==> src/rtl/mac_pipe_acc.sv <==
// mac_pipe_acc: two-stage pipelined multiply-accumulate producing windowed dot products of ACC_LEN pairs
// Ports: clk, rst (async, active-low); in_valid/in_ready/a/b operand handshake; clear aborts the
// current window; out_valid/out_ready/result/overflow result handshake; win_cnt = products summed so far.
// Optional MAC_SAT_EN: saturate the accumulator on overflow instead of wrapping.
module mac_pipe_acc #(
    parameter int DATA_W  = 8,
    parameter int ACC_W   = 24,
    parameter int ACC_LEN = 16,
    parameter int SIGNED  = 0
) (
    input  logic                       clk,
    input  logic                       rst,
    input  logic                       in_valid,
    output logic                       in_ready,
    input  logic [DATA_W-1:0]          a,
    input  logic [DATA_W-1:0]          b,
    input  logic                       clear,
    output logic                       out_valid,
    input  logic                       out_ready,
    output logic [ACC_W-1:0]           result,
    output logic                       overflow,
    output logic [$clog2(ACC_LEN)-1:0] win_cnt
);
    localparam int PW = 2 * DATA_W;
    localparam int CW = $clog2(ACC_LEN);
    logic                 adv, s1_valid, ovf_sticky, ovf_now, last;
    logic [PW-1:0]        prod, prod_u;
    logic signed [PW-1:0] prod_s;
    logic [ACC_W-1:0]     acc, ext, sum, acc_nx;
    logic [ACC_W:0]       sum_w;
`ifdef MAC_SAT_EN
    logic [ACC_W-1:0]     sat_val;
`endif
    assign adv      = ~out_valid | out_ready;
    assign in_ready = adv;
    assign prod_u   = PW'(a) * PW'(b);
    assign prod_s   = PW'($signed(a)) * PW'($signed(b));
    always_comb begin
        ext     = (SIGNED != 0) ? ACC_W'($signed(prod)) : ACC_W'(prod);
        sum_w   = {1'b0, acc} + {1'b0, ext};
        sum     = sum_w[ACC_W-1:0];
        // signed overflow: operands share a sign that the sum does not
        ovf_now = (SIGNED != 0) ? (acc[ACC_W-1] == ext[ACC_W-1]) && (sum[ACC_W-1] != acc[ACC_W-1])
                                : sum_w[ACC_W];
        last    = win_cnt == CW'(ACC_LEN - 1);
`ifdef MAC_SAT_EN
        // overflow direction follows the accumulator sign; unsigned can only overflow upward
        sat_val = (SIGNED != 0) ? {acc[ACC_W-1], {(ACC_W-1){~acc[ACC_W-1]}}} : '1;
        acc_nx  = ovf_sticky ? acc : (ovf_now ? sat_val : sum);
`else
        acc_nx  = sum;
`endif
    end
    always_ff @(posedge clk or negedge rst) begin
        if (!rst) begin
            s1_valid   <= 1'b0;
            prod       <= '0;
            acc        <= '0;
            win_cnt    <= '0;
            ovf_sticky <= 1'b0;
            out_valid  <= 1'b0;
            result     <= '0;
            overflow   <= 1'b0;
        end else if (adv) begin
            s1_valid <= in_valid & ~clear;
            prod     <= (SIGNED != 0) ? prod_s : prod_u;
            if (clear) begin
                acc        <= '0;
                win_cnt    <= '0;
                ovf_sticky <= 1'b0;
            end else if (s1_valid) begin
                if (last) begin
                    result     <= acc_nx;
                    overflow   <= ovf_sticky | ovf_now;
                    acc        <= '0;
                    win_cnt    <= '0;
                    ovf_sticky <= 1'b0;
                end else begin
                    acc        <= acc_nx;
                    win_cnt    <= win_cnt + 1'b1;
                    ovf_sticky <= ovf_sticky | ovf_now;
                end
            end
            // a completion reloads the output; otherwise an advancing stage drains it
            out_valid <= s1_valid & ~clear & last;
        end
    end
endmodule
==> config.mk <==
export PLATFORM = asap7
export DESIGN_NAME = mac_pipe_acc
export DESIGN_NICKNAME = d
export VERILOG_FILES = /design/src/rtl/mac_pipe_acc.sv
export SDC_FILE = /design/constraint.sdc
export NUM_CORES = 1
export LEC_CHECK = 0
export BUFFER_PORTS_ARGS = -buffer_cell BUFx3_ASAP7_75t_R
export CORE_MARGIN = 3
export CORE_UTILIZATION = 40
export CORNER = BC
export CTS_CLUSTER_DIAMETER = 30
export DETAILED_ROUTE_END_ITERATION = 7
export SLEW_MARGIN = 40
export SYNTH_ARGS = -nofsm -noshare
export SYNTH_HDL_FRONTEND = slang
export SYNTH_SLANG_ARGS = --single-unit
export TNS_END_PERCENT = 100
==> constraint.sdc <==
# times in ps, capacitances in fF
create_clock -name clk -period 540 [get_ports clk]
set_input_delay 27 -clock clk [delete_from_list [all_inputs] [get_ports clk]]
set_output_delay 27 -clock clk [all_outputs]
set_load 2 [all_outputs]
==> results of run 1 <==
-- metal layers --
metal / global-route usage / wire length (microns)
M7: 0 / 0
M5: 0.0107 / 34
M4: 0.0154 / 140
M6: 0 / 0
M3: 0.0972 / 860
M2: 0.107 / 686
-- worst paths after layout --
| kind | from | to |
|---|---|---|
| max in group asynchronous | rst | acc[0]$_DFFE_PN0P_ |
| hold / removal | rst | result[14]$_DFFE_PN0P_ |
| hold reg to reg | overflow$_DFFE_PN0P_ | overflow$_DFFE_PN0P_ |
| setup reg to reg | acc[0]$_DFFE_PN0P_ | overflow$_DFFE_PN0P_ |
| setup / recovery | a[2] | prod[14]$_DFFE_PN0P_ |
| min in group clk | clear | win_cnt[2]$_DFFE_PN0P_ |
-- through the flow --
stage / setup WS (ps) / total power, mW / util / instance area [sq um] / instances
floorplan: 82.9 / 0.837 / - / 93.9 / 756
global placement: 59.8 / 0.879 / 0.453 / 99.2 / 885
detailed placement: 50.5 / 0.886 / 0.453 / 99.2 / 885
CTS: 102 / 1.02 / 0.461 / 101 / 903
global route: 81.4 / 1.06 / 0.465 / 102 / 908
finish: 99.2 / 1.02 / 0.465 / 102 / 908
-- area by class of cell --
| class | instances | area, sq um | area share |
|---|---|---|---|
| Timing Repair Buffer | 59 | 5.55 | 0.0545 |
| Sequential cell | 72 | 27.3 | 0.268 |
| Tap cell | 108 | 3.15 | 0.0309 |
| Multi-Input combinational cell | 473 | 56.4 | 0.553 |
| Tie cell | 72 | 3.15 | 0.0309 |
| Clock inverter | 6 | 0.525 | 0.00515 |
| Clock buffer | 10 | 1.09 | 0.0107 |
| Inverter | 108 | 4.72 | 0.0464 |
-- worst reg2reg max path: stages (launching register included) --
cell and delay, ps:
DFFASRHQNx1 52, OR2x2 26, INVx1 10, FAx1 19, OA21x2 19, OAI22x1 16
AO32x1 26, FAx1 21, MAJx2 26, MAJx2 23, OA21x2 20, OA21x2 22
OA21x2 21, OR3x2 33, OA211x2 28, AOI21x1 10
-- sequential cells by signal, summed over array words and instances (netlist names) --
register,count
acc,24
overflow,1
prod,16
win_cnt,4
out_valid,1
result,24
ovf_sticky,1
s1_valid,1
-- repair_timing --
item,4_1_cts,5_1_grt
hold buffers,2,3
gates resized for setup,0,0
hold endpoints to repair,3,16
-- where the power goes --
part / switching (mW) / internal, mW / leakage, nW
registers: 0.0538 / 0.191 / 7.80
logic: 0.279 / 0.358 / 53.2
clock network: 0.0799 / 0.0555 / 1.23
-- cell families after synthesis --
family | after synthesis | synth area share
other | 1 | 0.000482
XOR/XNOR | 74 | 0.131
adder cells (fa/ha/maj) | 60 | 0.116
flip-flops | 72 | 0.301
buffers and inverters | 139 | 0.0785
AND/OR/NAND/NOR | 193 | 0.188
AO/OA/AOI/OAI | 146 | 0.185
-- layout by cell type, fill, tap and decap left out, types with 4 or more instances in the layout --
cell type and instances:
INVx1 108, AND2x2 81, DFFASRHQNx1 72, TIEHIx1 72, BUFx3 52, XNOR2x2 46, AO21x1 41, NAND2x1 37
FAx1 36, OA21x2 33, XOR2x2 25, MAJx2 24, AND3x1 21, NOR2x1 15, OR2x2 15, OR3x1 13
OAI21x1 13, AOI21x1 12, OAI22x1 12, AO32x1 10, BUFx4 9, AO221x1 6, BUFx2 5, AND4x1 4
OA211x2 4
==> reports/results.ini, run 1 <==
[status]
status = finished, final reports clean

[global_route]
grt_max_degree = 73
grt-ovfl-total = 0
grt.total_usage = 0.0476
grt_pass1_wl_mm = 2.80
grt_pass1_vias = 5650

[timing]
final-hold-violation-count = 0
period_share = 0.816
fmax_mhz = 2270
skew_ps = 3.13
drv_slew = 0
setup_viol = 0
relSlewSlack = 0.478
layout_min_cycle_time_ps = 441
tightest_slew_ps = 167
rsz0062_at_grt = false
setup-tns-final_ps = 0
hold_slack_ps = 6.92

[setup_path]
critPathKind = primary input to flip-flop
worst_setup_path_start_kind = primary input
reg2reg_slack_ps = 153
slowest_stage = FAx1
crit_required_ps = 581
reg2reg_depth = 15
cp.depth = 17
critical_path_peak_fanout = 14
crit_top_cell = FAx1
cp.arrival_ps = 482
slowest_delay_ps = 79
worstPathBufferInverterCount = 4
path_cells = BUFx3, AND2x2, FAx1, INVx1, FAx1, INVx1, FAx1, INVx1, FAx1, OA211x2, AO21x1, NOR2x1, MAJx2, AO221x1, MAJx2, AND4x1, AOI211x1
critPathCaptureType = flip-flop
cp_top_family = adder cells

[die]
chipWidth_microns = 21.1
fp.dieH_microns = 21.1
dieArea_sq_um = 444
fp-row-count = 54
core_area_sq_um = 219
initial_core_util = 0.415
num_io_pins = 52

[synth]
synth_area_leaders = DFFASRHQNx1 (30%), XNOR2x2 (8.1%), FAx1 (8.1%), AND2x2 (7.8%), INVx1 (5.2%)
synth.most_common_cell = INVx1
yosysSeqAreaShare = 0.301
yosysTopAreaCellShare = 0.301
synthTopCellsByCount = INVx1 (108), AND2x2 (81), DFFASRHQNx1 (72)
yosys_warnings = 1
syn_area_per_cell_sq_um = 0.133
ys_ff_latch = 72
synthDistinctLibCells = 39
synthCells = 685
synth_ff_type = DFFASRHQNx1
yosysTopAreaCell = DFFASRHQNx1
ys_async_sr_fraction = 1.00
synth_area_sq_um = 90.8

[route]
viasPerCell = 6.60
post_drt_wl_per_cell_microns = 1.90
drtAntennaViolNets = 0
drcViolationCount = 0
drt-initial-drc-count = 156
first_pass_iters = 2
drt-total-wl_mm = 1.72
vias = 5996

[flow_run]
drv_cap = 0

[final_layout]
fillers = 1166
drive_gt1_frac = 0.394
num_antenna_cells = 0
nNetsFinal = 852
syn_to_final_growth_pct = 12.1

[power_and_ir_drop]
powerDensity_nw_per_um2 = 9990
vdd_drop_max_v = 0.00246
power_leakage_nw = 62.2

[cts]
clockRootBuffer = BUFx4
clk_pin_slew_ps = 18
ctsHtreeMaxLevel = 3
tritoncts = done
clock_latency_ps = 48
clkSinkCount = 72
cts_made_buffers = 9
cts.path.max_buffers = 2
post-cts-setup-buffers = 0

[placement]
io_buffers = 51
place.gp.congestion = 0.538
place_hpwl_mm = 1.36

[worst_hold_path]
hold_class = primary input to asynchronous set/reset pin

Note: power is estimated with default switching activity, not from simulation.
==> inputs of run 2 (changes only) <==
==> constraint.sdc (replaced) <==
# times in ps, capacitances in fF
create_clock -name clk -period 390 [get_ports clk]
set_input_delay 19.5 -clock clk [delete_from_list [all_inputs] [get_ports clk]]
set_output_delay 19.5 -clock clk [all_outputs]
set_load 2 [all_outputs]
==> reports/results.ini, run 2 (same netlist as run 1, synthesis figures left out) <==
[cts]
clock_latency_ps = 47  ; was 48 ps
clockRootBuffer = BUFx4  ; unchanged
ctsHtreeMaxLevel = 3  ; unchanged
clk_pin_slew_ps = 18  ; about the same
cts.path.max_buffers = 2  ; unchanged
clkSinkCount = 72  ; unchanged
cts_resized = 0  ; unchanged
cts_made_buffers = 9  ; unchanged
tritoncts = done  ; unchanged

[die]
dieArea_sq_um = 444  ; unchanged
num_io_pins = 52  ; unchanged
initial_core_util = 0.415  ; unchanged
fp.dieH_microns = 21.1  ; unchanged
chipWidth_microns = 21.1  ; unchanged
core_area_sq_um = 219  ; unchanged
fp-row-count = 54  ; unchanged

[timing]
relSlewSlack = 0.521  ; was 0.478
setup-tns-final_ps = 0  ; unchanged
tightest_slew_ps = 153  ; was 167 ps
rsz0062_at_grt = false  ; unchanged
fmax_mhz = 2670
period_share = 0.962
hold_slack_ps = 4.19  ; was 6.92 ps
setup_ws_ps = 14.9  ; was 99.2 ps
skew_ps = 3.30  ; was 3.13 ps
drv_slew = 0  ; unchanged
final-hold-violation-count = 0  ; unchanged
setup_viol = 0  ; unchanged
layout_min_cycle_time_ps = 375

[route]
post_drt_wl_per_cell_microns = 1.75  ; was 1.90 microns
viasPerCell = 6.27  ; was 6.60
drtAntennaViolNets = 0  ; unchanged
drt-total-wl_mm = 1.71  ; was 1.72 mm
wl_m4_microns = 127  ; was 140 microns
first_pass_iters = 4  ; was 2
vias = 6144  ; was 5996
top_layer_used = M5  ; unchanged
dr_wl_m3_microns = 904  ; was 860 microns
drcViolationCount = 0  ; unchanged
m2Wirelength_microns = 649  ; was 686 microns
drt-initial-drc-count = 118  ; was 156

[final_layout]
layout_commonest_cell = BUFx3  ; was INVx1
reg_top3 = acc (24), result (24), prod (16)  ; unchanged
nNetsFinal = 925  ; was 852
drive_gt1_frac = 0.445  ; was 0.394
num_antenna_cells = 0  ; unchanged
final_util = 0.498  ; was 0.465
final_cells = 980  ; was 908
fin_area_sq_um = 109  ; was 102 sq um
syn_to_final_growth_pct = 19.9  ; was 12.1%
final_cell_mix = BUFx3 (123), INVx1 (108), AND2x2 (73), DFFASRHQNx1 (72), TIEHIx1 (72)  ; was INVx1 (108), AND2x2 (81), DFFASRHQNx1 (72), TIEHIx1 (72), BUFx3 (52)

[placement]
placed_cell_area_sq_um = 106  ; was 99.2 sq um
io_buffers = 51  ; unchanged
place.gp.congestion = 0.530  ; was 0.538
dpl_worst_slack_ps = -45.7  ; was 50.5 ps
dp.cells = 952  ; was 885
place_hpwl_mm = 1.40  ; was 1.36 mm

[power_and_ir_drop]
power_leakage_nw = 68.9  ; was 62.2 nW
vdd_drop_max_v = 0.00435  ; was 0.00246 V
powerDensity_nw_per_um2 = 14000  ; was 9990 nW/um^2
finalPower_mw = 1.52  ; was 1.02 mW

[setup_path]
crit_required_ps = 423  ; was 581 ps
cp_top_family = compound AO/OA/AOI/OAI gates  ; was adder cells
worst_setup_path_start_kind = flip-flop  ; was primary input
path_cells = OR2x2, INVx1, FAx1, OA21x2, OAI22x1, AO32x1, FAx1, MAJx2, MAJx2, OA21x2, OA21x2, OA21x2, OR3x2, OA211x2, AOI21x1  ; was BUFx3, AND2x2, FAx1, INVx1, FAx1, INVx1, FAx1, INVx1, FAx1, OA211x2, AO21x1, NOR2x1, MAJx2, AO221x1, MAJx2, AND4x1, AOI211x1
crit_top_cell = OA21x2  ; was FAx1
critPathKind = flip-flop to flip-flop  ; was primary input to flip-flop
cp.depth = 15  ; was 17
slowest_delay_ps = 44  ; was 79 ps
worstPathBufferInverterCount = 1  ; was 4
slowest_stage = DFFASRHQNx1  ; was FAx1
critPathCaptureType = flip-flop  ; unchanged
reg2reg_depth = 15  ; unchanged
cp.arrival_ps = 408  ; was 482 ps
critical_path_peak_fanout = 7  ; was 14

[worst_hold_path]
hold_depth = 4
hold_class = primary input to flip-flop  ; was primary input to asynchronous set/reset pin

[global_route]
grt_max_degree = 73  ; unchanged
grt_pass1_wl_mm = 2.83  ; was 2.80 mm
grt-ovfl-total = 0  ; unchanged
grt_pass1_vias = 5888  ; was 5650
grt.total_usage = 0.0479  ; was 0.0476

[status]
status = finished, final reports clean  ; unchanged

[flow_run]
drv_cap = 0  ; unchanged

## run 2: cell types whose count changed in the layout (fill, tap and decap cells not counted), moves of 3 or more
| cell | change |
|---|---|
| AND2x4 | +8 |
| AND2x2 | -8 |
| BUFx3 | +71 |
| INVx3 | -3 |
## run 2: power breakdown
part           switching, mW  total (mW)  internal (mW)
sequential            0.0752       0.340          0.265
clock                  0.102       0.209          0.106
combinational          0.402       0.973          0.571
total                  0.579        1.52          0.942
## run 2: final timing paths
| path | slack [ps] | from | end |
|---|---|---|---|
| hold / removal | 4 | in_valid | s1_valid$_DFFE_PN0P_ |
| setup reg to reg | 15 | acc[0]$_DFFE_PN0P_ | overflow$_DFFE_PN0P_ |
| hold reg to reg | 39 | ovf_sticky$_DFFE_PN0P_ | ovf_sticky$_DFFE_PN0P_ |
| setup / recovery | 15 | acc[0]$_DFFE_PN0P_ | overflow$_DFFE_PN0P_ |
| max in group asynchronous | 305 | rst | acc[10]$_DFFE_PN0P_ |
| min in group asynchronous | 9 | rst | acc[22]$_DFFE_PN0P_ |
## run 2: worst reg2reg max path, delay by kind of cell (launching register included)
kind,cells,stage delay (ps)
AOI/OAI and AO/OA,8,161
adders and majority gates,4,90
buffers and inverters,1,10
DFF,1,44
and+or+nand+nor,2,56
## run 2: timing repair
action | 4_1_cts | 5_1_grt
hold endpoints to repair | 3 | 35
setup buffers | 0 | 4
setup endpoints to repair | 0 | 3
hold buffers | 3 | 4
## run 2: routing by layer
metal	vias up	track usage
M6	0	0
M7	-	0
M3	204	0.104
M2	3473	0.102
M1	2427	-
M4	40	0.0142
M5	0	0.0113
## run 2: final cells by class
type | instances | area [sq um]
timing repair buffer | 132 | 11.9
multi-input combinational | 473 | 56.8
clock inverter | 3 | 0.277
tap | 108 | 3.15
sequential | 72 | 27.3
inverter | 108 | 4.72
tie | 72 | 3.15
fill | 1146 | 110
clock buffer | 12 | 1.56
